$ cat src/rtl/pkg_tpu.sv
// Shared TPU backend types used by the shared multiplier path and its arbiter.
package pkg_tpu;

  typedef logic [31:0] data_t;
  typedef logic [7:0]  index_t;
  typedef logic [5:0]  issue_no_t;

  typedef enum logic [1:0] {
    OP_FMUL  = 2'd0,
    OP_FNMUL = 2'd1
  } opt_t;

  // Wide enough for up to 16 requesters sharing one unit.
  localparam int unsigned REQ_ID_W = 4;
  typedef logic [REQ_ID_W-1:0] req_id_t;

  // Bookkeeping that travels alongside an operation through the pipeline.
  typedef struct packed {
    logic      valid;
    req_id_t   id;
    index_t    index;
    issue_no_t issue_no;
  } mlt_tag_t;

endpackage

$ cat src/rtl/fMlt_Unit.sv
// Combinational IEEE-754 single-precision multiplier (denormals flushed to zero,
// round to nearest even). FNMUL negates the product.
module fMlt_Unit
  import pkg_tpu::*;
(
  input  logic  I_En,
  input  logic  I_Stall,
  input  opt_t  I_Op,
  input  data_t I_Data1,
  input  data_t I_Data2,
  output logic  O_Valid,
  output data_t O_Data
);

  logic              w_sr;
  logic [7:0]        w_ea, w_eb;
  logic [47:0]       w_prod;
  logic signed [9:0] w_exp;
  logic [22:0]       w_mant;
  logic              w_g, w_st;
  logic [23:0]       w_mant_r;
  logic              w_nan_a, w_nan_b, w_inf_a, w_inf_b, w_zero_a, w_zero_b;
  data_t             w_res;

  // Multiply significands, normalise, round and handle special operands.
  always_comb begin
    w_ea     = I_Data1[30:23];
    w_eb     = I_Data2[30:23];
    w_sr     = I_Data1[31] ^ I_Data2[31] ^ (I_Op == OP_FNMUL);
    w_nan_a  = (w_ea == 8'hFF) && (I_Data1[22:0] != '0);
    w_nan_b  = (w_eb == 8'hFF) && (I_Data2[22:0] != '0);
    w_inf_a  = (w_ea == 8'hFF) && (I_Data1[22:0] == '0);
    w_inf_b  = (w_eb == 8'hFF) && (I_Data2[22:0] == '0);
    w_zero_a = (w_ea == 8'h00);
    w_zero_b = (w_eb == 8'h00);
    w_prod   = 48'({1'b1, I_Data1[22:0]}) * 48'({1'b1, I_Data2[22:0]});
    w_exp    = $signed(10'(w_ea) + 10'(w_eb) - 10'd127);
    if (w_prod[47]) begin
      w_mant = w_prod[46:24];
      w_g    = w_prod[23];
      w_st   = |w_prod[22:0];
      w_exp  = w_exp + 10'sd1;
    end else begin
      w_mant = w_prod[45:23];
      w_g    = w_prod[22];
      w_st   = |w_prod[21:0];
    end
    w_mant_r = {1'b0, w_mant} + 24'(w_g & (w_st | w_mant[0]));
    if (w_mant_r[23]) w_exp = w_exp + 10'sd1;
    if (w_nan_a || w_nan_b)        w_res = 32'h7FC0_0000;
    else if (w_inf_a || w_inf_b)   w_res = (w_zero_a || w_zero_b) ? 32'h7FC0_0000 : {w_sr, 8'hFF, 23'h0};
    else if (w_zero_a || w_zero_b) w_res = {w_sr, 31'h0};
    else if (w_exp >= 10'sd255)    w_res = {w_sr, 8'hFF, 23'h0};
    else if (w_exp <= 10'sd0)      w_res = {w_sr, 31'h0};
    else                           w_res = {w_sr, w_exp[7:0], w_mant_r[22:0]};
  end

  assign O_Data  = I_En ? w_res : '0;
  assign O_Valid = I_En & ~I_Stall;

endmodule

$ cat src/rtl/rr_arbiter.sv
// One-hot round-robin pick with pointer update; reusable by any shared unit.
module rr_arbiter #(
  parameter  int unsigned N  = 4,
  localparam int unsigned PW = (N > 1) ? $clog2(N) : 1
) (
  input  logic          i_clk,
  input  logic          i_rst_n,
  input  logic          i_hold,
  input  logic [N-1:0]  i_req,
  output logic [N-1:0]  o_grant,
  output logic [PW-1:0] o_win,
  output logic          o_any
);

  logic [PW-1:0] r_ptr;
  logic [PW-1:0] w_idx;
  logic [PW-1:0] w_win;
  logic          w_any;
  int unsigned   w_sum;

  // Search from the pointer, wrapping, for the first active request.
  always_comb begin
    o_grant = '0;
    w_win   = '0;
    w_any   = 1'b0;
    w_sum   = 0;
    w_idx   = '0;
    for (int unsigned off = 0; off < N; off++) begin
      w_sum = 32'(r_ptr) + off;
      if (w_sum >= N) w_sum = w_sum - N;
      w_idx = PW'(w_sum);
      if (!w_any && !i_hold && i_req[w_idx]) begin
        w_any = 1'b1;
        w_win = w_idx;
      end
    end
    if (w_any) o_grant[w_win] = 1'b1;
  end

  assign o_win = w_win;
  assign o_any = w_any;

  // Pointer moves just past the winner; held when nothing is granted.
  always_ff @(posedge i_clk or negedge i_rst_n) begin
    if (!i_rst_n) begin
      r_ptr <= '0;
    end else if (w_any) begin
      r_ptr <= (w_win == PW'(N - 1)) ? '0 : w_win + 1'b1;
    end
  end

endmodule

$ cat src/rtl/fmlt_arbiter.sv
// Shares one fMlt_Unit among NUM_REQ requesters: round-robin acceptance into S0,
// fixed-latency delay line carrying the tag, and in-flight occupancy tracking.
module fmlt_arbiter
  import pkg_tpu::*;
#(
  parameter int unsigned NUM_REQ     = 4,
  parameter int unsigned MLT_LATENCY = 2
) (
  input  logic                       clock,
  input  logic                       reset,
  input  logic                       I_Stall,
  input  logic      [NUM_REQ-1:0]    I_Req,
  input  opt_t      [NUM_REQ-1:0]    I_Op,
  input  data_t     [NUM_REQ-1:0]    I_Data1,
  input  data_t     [NUM_REQ-1:0]    I_Data2,
  input  index_t    [NUM_REQ-1:0]    I_Index,
  input  issue_no_t [NUM_REQ-1:0]    I_Issue_No,
  output logic      [NUM_REQ-1:0]    O_Grant,
  output logic      [NUM_REQ-1:0]    O_Valid,
  output data_t                      O_Data,
  output index_t                     O_Index,
  output issue_no_t                  O_Issue_No,
  output logic                       O_Busy
);

  localparam int unsigned PW = (NUM_REQ > 1) ? $clog2(NUM_REQ) : 1;
  localparam int unsigned CW = $clog2(MLT_LATENCY + 2);

  logic          w_hold;
  logic [PW-1:0] w_win;
  logic          w_acc;
  logic          w_ret;
  logic          w_mlt_valid;
  data_t         w_mlt_data;
  mlt_tag_t      w_last;

  mlt_tag_t      r_s0_tag;
  opt_t          r_s0_op;
  data_t         r_s0_d1;
  data_t         r_s0_d2;
  mlt_tag_t      r_d_tag  [MLT_LATENCY];
  data_t         r_d_data [MLT_LATENCY];
  logic [CW-1:0] r_cnt;

  // Reset also blocks grants so every output reads zero while it is held.
  assign w_hold = I_Stall | ~reset;

  rr_arbiter #(.N(NUM_REQ)) u_rr (
    .i_clk   (clock),
    .i_rst_n (reset),
    .i_hold  (w_hold),
    .i_req   (I_Req),
    .o_grant (O_Grant),
    .o_win   (w_win),
    .o_any   (w_acc)
  );

  // S0: capture the winning requester's operands and tag.
  always_ff @(posedge clock or negedge reset) begin
    if (!reset) begin
      r_s0_tag <= '0;
      r_s0_op  <= OP_FMUL;
      r_s0_d1  <= '0;
      r_s0_d2  <= '0;
    end else if (!I_Stall) begin
      r_s0_tag.valid <= w_acc;
      if (w_acc) begin
        r_s0_tag.id       <= REQ_ID_W'(w_win);
        r_s0_tag.index    <= I_Index[w_win];
        r_s0_tag.issue_no <= I_Issue_No[w_win];
        r_s0_op           <= I_Op[w_win];
        r_s0_d1           <= I_Data1[w_win];
        r_s0_d2           <= I_Data2[w_win];
      end
    end
  end

  fMlt_Unit u_mlt (
    .I_En    (r_s0_tag.valid),
    .I_Stall (I_Stall),
    .I_Op    (r_s0_op),
    .I_Data1 (r_s0_d1),
    .I_Data2 (r_s0_d2),
    .O_Valid (w_mlt_valid),
    .O_Data  (w_mlt_data)
  );

  // Delay line D1..Dn; bubbles advance freely, everything freezes on stall.
  always_ff @(posedge clock or negedge reset) begin
    if (!reset) begin
      for (int unsigned i = 0; i < MLT_LATENCY; i++) begin
        r_d_tag[i]  <= '0;
        r_d_data[i] <= '0;
      end
    end else if (!I_Stall) begin
      r_d_tag[0]  <= {w_mlt_valid, r_s0_tag.id, r_s0_tag.index, r_s0_tag.issue_no};
      r_d_data[0] <= w_mlt_data;
      for (int unsigned i = 1; i < MLT_LATENCY; i++) begin
        r_d_tag[i]  <= r_d_tag[i-1];
        r_d_data[i] <= r_d_data[i-1];
      end
    end
  end

  assign w_last = r_d_tag[MLT_LATENCY-1];
  assign w_ret  = w_last.valid & ~I_Stall;

  // Return the last-stage result to its requester; zero when nothing retires.
  always_comb begin
    O_Valid    = '0;
    O_Data     = '0;
    O_Index    = '0;
    O_Issue_No = '0;
    if (w_ret) begin
      for (int unsigned k = 0; k < NUM_REQ; k++) begin
        if (w_last.id == REQ_ID_W'(k)) O_Valid[k] = 1'b1;
      end
      O_Data     = r_d_data[MLT_LATENCY-1];
      O_Index    = w_last.index;
      O_Issue_No = w_last.issue_no;
    end
  end

  // In-flight count: up on acceptance, down on retirement, both cancel.
  always_ff @(posedge clock or negedge reset) begin
    if (!reset) begin
      r_cnt <= '0;
    end else begin
      case ({w_acc, w_ret})
        2'b10:   r_cnt <= r_cnt + CW'(1);
        2'b01:   r_cnt <= r_cnt - CW'(1);
        default: r_cnt <= r_cnt;
      endcase
    end
  end

  assign O_Busy = (r_cnt != '0);

endmodule
$ cat config.mk
export PLATFORM = ihp-sg13g2
export DESIGN_NAME = fmlt_arbiter
export DESIGN_NICKNAME = d
export VERILOG_FILES = /design/src/rtl/pkg_tpu.sv /design/src/rtl/fMlt_Unit.sv /design/src/rtl/rr_arbiter.sv /design/src/rtl/fmlt_arbiter.sv
export SDC_FILE = /design/constraint.sdc
export NUM_CORES = 2
export LEC_CHECK = 0
export BUFFER_PORTS_ARGS = -buffer_cell sg13g2_buf_2
export CORE_MARGIN = 24
export CORE_UTILIZATION = 50
export DETAILED_ROUTE_END_ITERATION = 10
export PLACE_DENSITY = 0.74
export SLEW_MARGIN = 10
export SYNTH_ARGS = -nofsm -noshare
export SYNTH_HDL_FRONTEND = slang
export SYNTH_HIERARCHICAL = 1
export SYNTH_SLANG_ARGS = --single-unit
export TNS_END_PERCENT = 30
$ cat constraint.sdc
create_clock -name clock -period 16.3 [get_ports clock]
set_input_delay 3.26 -clock clock [delete_from_list [all_inputs] [get_ports clock]]
set_output_delay 3.26 -clock clock [all_outputs]
set_load 0.005 [all_outputs]
# [After elaboration in Yosys (flattened, before gate mapping)]
# Cells that the tools add are included.
[totals] regBits=185 inputBits=327 output_inout_bits=55 wordCells=151
[classes] addsub=15 mul=1 n_lt_le_gt_ge=12 n_eq_ne=9 mux=55 n_bitwise=9 reduce_logical=31
[ops] operator="two-way mux 32 bit" count=7
[ops] operator="binary-select mux 32 bit (select 2 bit)" count=2
[ops] operator="two-way mux 31 bit" count=3
[ops] operator="multiplier 24 x 24 -> 48 bit" count=1
[ops] operator="zero test 23 bit" count=2
[ops] operator="nonzero test 23 bit" count=2
[ops] operator="adder 23 x 24 -> 24 bit" count=1
[ops] operator="bitwise AND 1 x 24 -> 24 bit" count=1
[ops] operator="two-way mux 23 bit" count=1
[ops] operator="OR reduction 23 bit" count=1
[ops] operator="OR reduction 22 bit" count=1
[ops] operator="adder 10 x 2 -> 10 bit, second input constant" count=2
[ops] operator="two-way mux 10 bit" count=2
[ops] operator="two-way mux 2 bit" count=10
[ops] operator="binary-select mux 8 bit (select 2 bit)" count=1
[ops] operator="== test 8 bit, second input constant" count=2
[ops] operator="zero test 8 bit" count=2
[ops] operator="two-way mux 8 bit" count=2
[ops] operator="< comparator 2 x 3 -> 1 bit, second input constant" count=5
[ops] operator="two-way mux 1 bit" count=15
[ops] operator="binary-select mux 6 bit (select 2 bit)" count=1
[ops] operator="logical AND 1 bit" count=12
[ops] operator="two-way mux 6 bit" count=2
[ops] operator="greater-or-equal comparator 10 x 9 -> 1 bit, second input constant" count=1
[ops] operator="other kinds (26)" count=53

# [Longest topological paths before layout]
[logic_depth] word_depth=23 depth_mapped=48 depth_no_buf=31

# [Cells and area by module]
# Netlist, hierarchy kept.
[modules_own_cells] module="fMlt_Unit" n_inst=1 cells_each=6117 area_per_inst_um2=65945.9 seq_area_each_um2=0.0
[modules_own_cells] module="fmlt_arbiter" n_inst=1 cells_each=556 area_per_inst_um2=17049.9 seq_area_each_um2=8965.0
[modules_own_cells] module="rr_arbiter" n_inst=1 cells_each=66 area_per_inst_um2=791.0 seq_area_each_um2=98.0

# [Worst setup path before layout]
# Ideal clock, no wire load.
[synth_path] path_kind="input port to output port" from="input port I_Stall" to="output port O_Grant[1]" t_arrival_ns=4.431 required_ns=13.040 path_slack_ns=8.609 path_stages=10 n_path_buf=3 path_cell_list="buf_8 > buf_8 > buf_4 > nand2b_1 > nand2b_2 > a21o_1 > a221oi_1 > a21oi_1 > and2_2 > nor2b_1"
[synth_between] elab_chain_cells=21 word_cells_on_any_way=26 classes_between="order compare (2); mux (11); bitwise (1); reduce/logical (12)"
[synth_rtl] element="start: declaration" line_no="fmlt_arbiter.sv:11" source="input logic I_Stall,"
[synth_rtl] element="OR 1 bit (*)" line_no="fmlt_arbiter.sv:46" source="assign w_hold = I_Stall | ~reset;"
[synth_rtl] element="named net w_hold" line_no="fmlt_arbiter.sv:29" source="logic w_hold;"
[synth_rtl] element="zero test 1 bit (*)" line_no="rr_arbiter.sv:32" source="if (!w_any && !i_hold && i_req[w_idx]) begin"
[synth_rtl] element="logical AND 1 bit" line_no="rr_arbiter.sv:32"
[synth_rtl] element="two-way mux 1 bit" line_no="rr_arbiter.sv:32"
[synth_rtl] element="zero test 1 bit" line_no="rr_arbiter.sv:32"
[synth_rtl] element="logical AND 1 bit (2 in a row)" line_no="rr_arbiter.sv:32"
[synth_rtl] element="two-way mux 1 bit" line_no="rr_arbiter.sv:32"
[synth_rtl] element="(+5 left out)"
[synth_rtl] element="logical AND 1 bit (2 in a row)" line_no="rr_arbiter.sv:32"
[synth_rtl] element="two-way mux 2 bit (*)" line_no="rr_arbiter.sv:32"
[synth_rtl] element="named net w_win[0]" line_no="fmlt_arbiter.sv:30" source="logic [PW-1:0] w_win;"
[synth_rtl] element="< comparator 2 x 3 -> 1 bit (not written as such) / greater-or-equal comparator 2 x 1 -> 1 bit (equally long branches)" line_no="rr_arbiter.sv:37" source="if (w_any) o_grant[w_win] = 1'b1;"
[synth_rtl] element="logical AND 1 bit (not written as such)" line_no="rr_arbiter.sv:37"
[synth_rtl] element="two-way mux 1 bit (not written as such)" line_no="rr_arbiter.sv:37"
[synth_rtl] element="demux 1 bit (select 2 bit) (*)" line_no="rr_arbiter.sv:37"
[synth_rtl] element="two-way mux 4 bit (*)" line_no="rr_arbiter.sv:37"
[synth_rtl] element="end: declaration" line_no="fmlt_arbiter.sv:18" source="output logic [NUM_REQ-1:0] O_Grant,"
# Mark *: on every way through the listed nets, which the timed path passes. The rest lies on a longest branch.

# [Final worst setup path]
[layout_path] from="input port reset" to="output port O_Grant[2]"
[layout_between] elab_chain_cells=22 word_cells_on_any_way=27 classes_between="order compare (2); mux (11); bitwise (2); reduce/logical (12)"
[layout_rtl] element="start: declaration" line_no="fmlt_arbiter.sv:10" source="input logic reset,"
[layout_rtl] element="NOT 1 bit (*)" line_no="fmlt_arbiter.sv:46"
[layout_rtl] element="OR 1 bit (*)" line_no="fmlt_arbiter.sv:46"
[layout_rtl] element="named net w_hold" line_no="fmlt_arbiter.sv:29"
[layout_rtl] element="zero test 1 bit (*)" line_no="rr_arbiter.sv:32"
[layout_rtl] element="logical AND 1 bit" line_no="rr_arbiter.sv:32"
[layout_rtl] element="two-way mux 1 bit" line_no="rr_arbiter.sv:32"
[layout_rtl] element="zero test 1 bit" line_no="rr_arbiter.sv:32"
[layout_rtl] element="logical AND 1 bit (2 in a row)" line_no="rr_arbiter.sv:32"
[layout_rtl] element="(+6 left out)"
[layout_rtl] element="logical AND 1 bit (2 in a row)" line_no="rr_arbiter.sv:32"
[layout_rtl] element="two-way mux 2 bit (*)" line_no="rr_arbiter.sv:32"
[layout_rtl] element="named net w_win[0]" line_no="fmlt_arbiter.sv:30"
[layout_rtl] element="< comparator 2 x 3 -> 1 bit (not written as such) / greater-or-equal comparator 2 x 1 -> 1 bit (equally long branches)" line_no="rr_arbiter.sv:37"
[layout_rtl] element="logical AND 1 bit (not written as such)" line_no="rr_arbiter.sv:37"
[layout_rtl] element="two-way mux 1 bit (not written as such)" line_no="rr_arbiter.sv:37"
[layout_rtl] element="demux 1 bit (select 2 bit) (*)" line_no="rr_arbiter.sv:37"
[layout_rtl] element="two-way mux 4 bit (*)" line_no="rr_arbiter.sv:37"
# Marked as above.

==> flow_summary.toml <==
[status]
status = "complete, but fails checks"
violations = "fanout limit"

[hold_path]
holdPathEnd = "r_cnt[1]$_DFFE_PN0P_"
holdCritStartpoint = "r_cnt[1]$_DFFE_PN0P_"
hold_path.class = "flop to flop"
min_path_cells = 1

[clocking]
clk_latency_ns = 0.30
cts_hold_buf = 0
numCtsBuffers = 49
cts_tree = "done"
numClockSinks = 185
postCtsSetupRepairBufs = 0
cts_max_path_buffers = 3
cts.htree.levels = 5
cts_resized = 0
cts-root-buf = "buf_16"
clk_pin_slew_ns = 0.02

[global_routing]
overflow = 0
track_usage = 0.117
grt_pass1_vias = 44577
grt_antenna_before_repair = 1
grt_pass1_wl_mm = 298
grt_max_degree = 17

[timing]
period_needed_ns = 8.39
tightest_slew_ns = 0.728
setup_viol = 0
rsz0062_at_grt = "false"
slew_headroom = 0.710
hold_violations = 0
max_freq_mhz = 119
fin_setup_tns_ns = 0
final-max-slew-violation-count = 0
finClkSkew_ns = 0.0133
drv_fanout = 1
fin_ws_ns = 7.91
final.period_utilization = 0.514

[logic_synthesis]
synthesis.area_um2 = 83800
yosysSeqAreaShare = 0.108
syn-instance-count = 6739
synth_top_area_frac = 0.124
synthTopCellsByArea = "xnor2_1 12%, dfrbpq_1 11%, nand2_1 7.5%"
avgSynthCellArea_um2 = 12.4
yosys_warnings = 5
synth-seq-cells = 185
syn-num-nets = 7066
yosys.area.top_type = "xnor2_1"
ys_types = 44

[die]
n_tap_cell = 0
num_io_pins = 382
fp.dieW_um = 457
initial_core_util = 0.507
chipHeight_um = 457
rows = 107
coreArea_um2 = 165000
die_area_um2 = 209000

[place]
port_buffers = 381
routabilityCongestion = 0.610
hpwl_mm = 168
place_ws_ns = 7.92

[setup_path]
critPathLaunch = "reset"
setup.worst_path.end_class = "output pin"
regToRegEndpoint = "r_d_data[53]$_DFFE_PN0N_"
path_class = "primary input to output pin"
r2r_slack_ns = 8.01
reg2reg_from = "r_s0_d2[7]$_DFFE_PN0P_"
path_max_fanout = 8
reg2reg_depth = 45
required_ns = 13.04
cp.arrival_ns = 5.13
start_kind = "primary input"

[layout]
drive_above_1_share = 0.0759
n_antenna_cell = 0
fill_cells = 10068
syn2layout_area_growth_pct = -2.13
final_nets = 7235

[route]
via_count = 47600
drt_drc_violations_left = 0
wire_per_inst_um = 28.6
ant_nets = 0
vias_per_cell = 6.89
firstDrtPassIters = 5
drtIter0Drc = 3606
routed_wl_mm = 198

[flow_run]
drv_cap = 0
## cells in the mapped netlist (all sizes together)
cell type,n
nand2,878
a21oi,366
nor4,70
inv,153
a22oi,202
nor2,392
nand2b,188
a221oi,116
or2,155
or4,18
nand3,174
nand3b,77
a21o,200
mux2,279
dfrbpq,185
and3,68
nand4,188
mux4,80
nor3,130
nor2b,104
o21ai,559
and4,51
and2,267
xor2,270
xnor2,714
or3,46
buf,809
## cells in the final DEF (no fill, tap or decap), drive strengths merged, types with 155 or more instances in the layout
master,count
nand3,174
o21ai,559
a22oi,202
and2,267
or2,155
a21o,200
nand2b,188
a21oi,366
mux2,279
xnor2,714
inv,160
buf,976
xor2,270
nand4,188
nor2,392
dfrbpq,185
nand2,878
## cell type report
type | instances | area (um^2) | share of cell area
clock inverters | 7 | 38.1 | 0.000465
inverters | 153 | 838 | 0.0102
repair buffers | 927 | 7420 | 0.0905
flip-flops and latches | 185 | 9060 | 0.111
clock buffers | 49 | 2220 | 0.0271
multi-input cells | 5592 | 62400 | 0.761
## metrics by stage
step / cells / area, um^2 / utilization / hold WS [ns]
CTS: 6913 / 82000 / 0.496 / 0.279
floorplan: 6739 / 83800 / - / 0.258
finish: 6913 / 82000 / 0.496 / 0.279
detailed placement: 6857 / 79700 / 0.482 / 0.273
global route: 6913 / 82000 / 0.496 / 0.289
global placement: 6857 / 79700 / 0.482 / 0.268
## how the worst max path moves through the flow
| stage | to | slack (ns) |
|---|---|---|
| 2_1_floorplan | O_Grant[1] | 8.61 |
| 3_3_place_gp | O_Grant[2] | 8.02 |
| 3_5_place_dp | O_Grant[2] | 7.92 |
| 4_1_cts | O_Grant[2] | 7.92 |
| 5_1_grt | r_d_data[53]$_DFFE_PN0N_ | 7.31 |
| 6_report | O_Grant[2] | 7.91 |
## worst max-delay path: stages
cell      delay (ns)
buf_2           0.11
nand2b_1        0.27
nand2b_2        0.18
a21o_1          0.12
a221oi_1        0.24
a21oi_1         0.17
and2_2          0.16
buf_1           0.19
buf_1           0.22
nor2b_1         0.09
buf_2           0.10
## flip-flops by register name, indices dropped and copies added (netlist names)
| name | cells |
|---|---|
| r_cnt | 2 |
| r_d_data | 64 |
| r_d_tag | 34 |
| r_s0_d1 | 32 |
| r_s0_d2 | 32 |
| r_s0_op | 2 |
| r_s0_tag | 17 |
| u_rr/r_ptr | 2 |
## layer usage
| metal | share of wire | routed length [um] | track usage |
|---|---|---|---|
| Metal5 | 0.0013 | 263 | 0.000194 |
| Metal4 | 0.067 | 13200 | 0.00665 |
| Metal3 | 0.45 | 88300 | 0.191 |
| Metal2 | 0.48 | 95700 | 0.278 |
## cell families (layout without fill, tap and decap cells)
| family | after synthesis | count (layout) | share of synthesized area |
|---|---|---|---|
| simple gates | 2806 | 2806 | 0.300 |
| flops | 185 | 185 | 0.108 |
| xor+xnor | 984 | 984 | 0.170 |
| mux | 359 | 359 | 0.0969 |
| buf+inv | 962 | 1136 | 0.147 |
| compound gates | 1443 | 1443 | 0.178 |
Power is not shown: default switching activity piles up to over one toggle a cycle in this logic, so the estimate is an artifact.
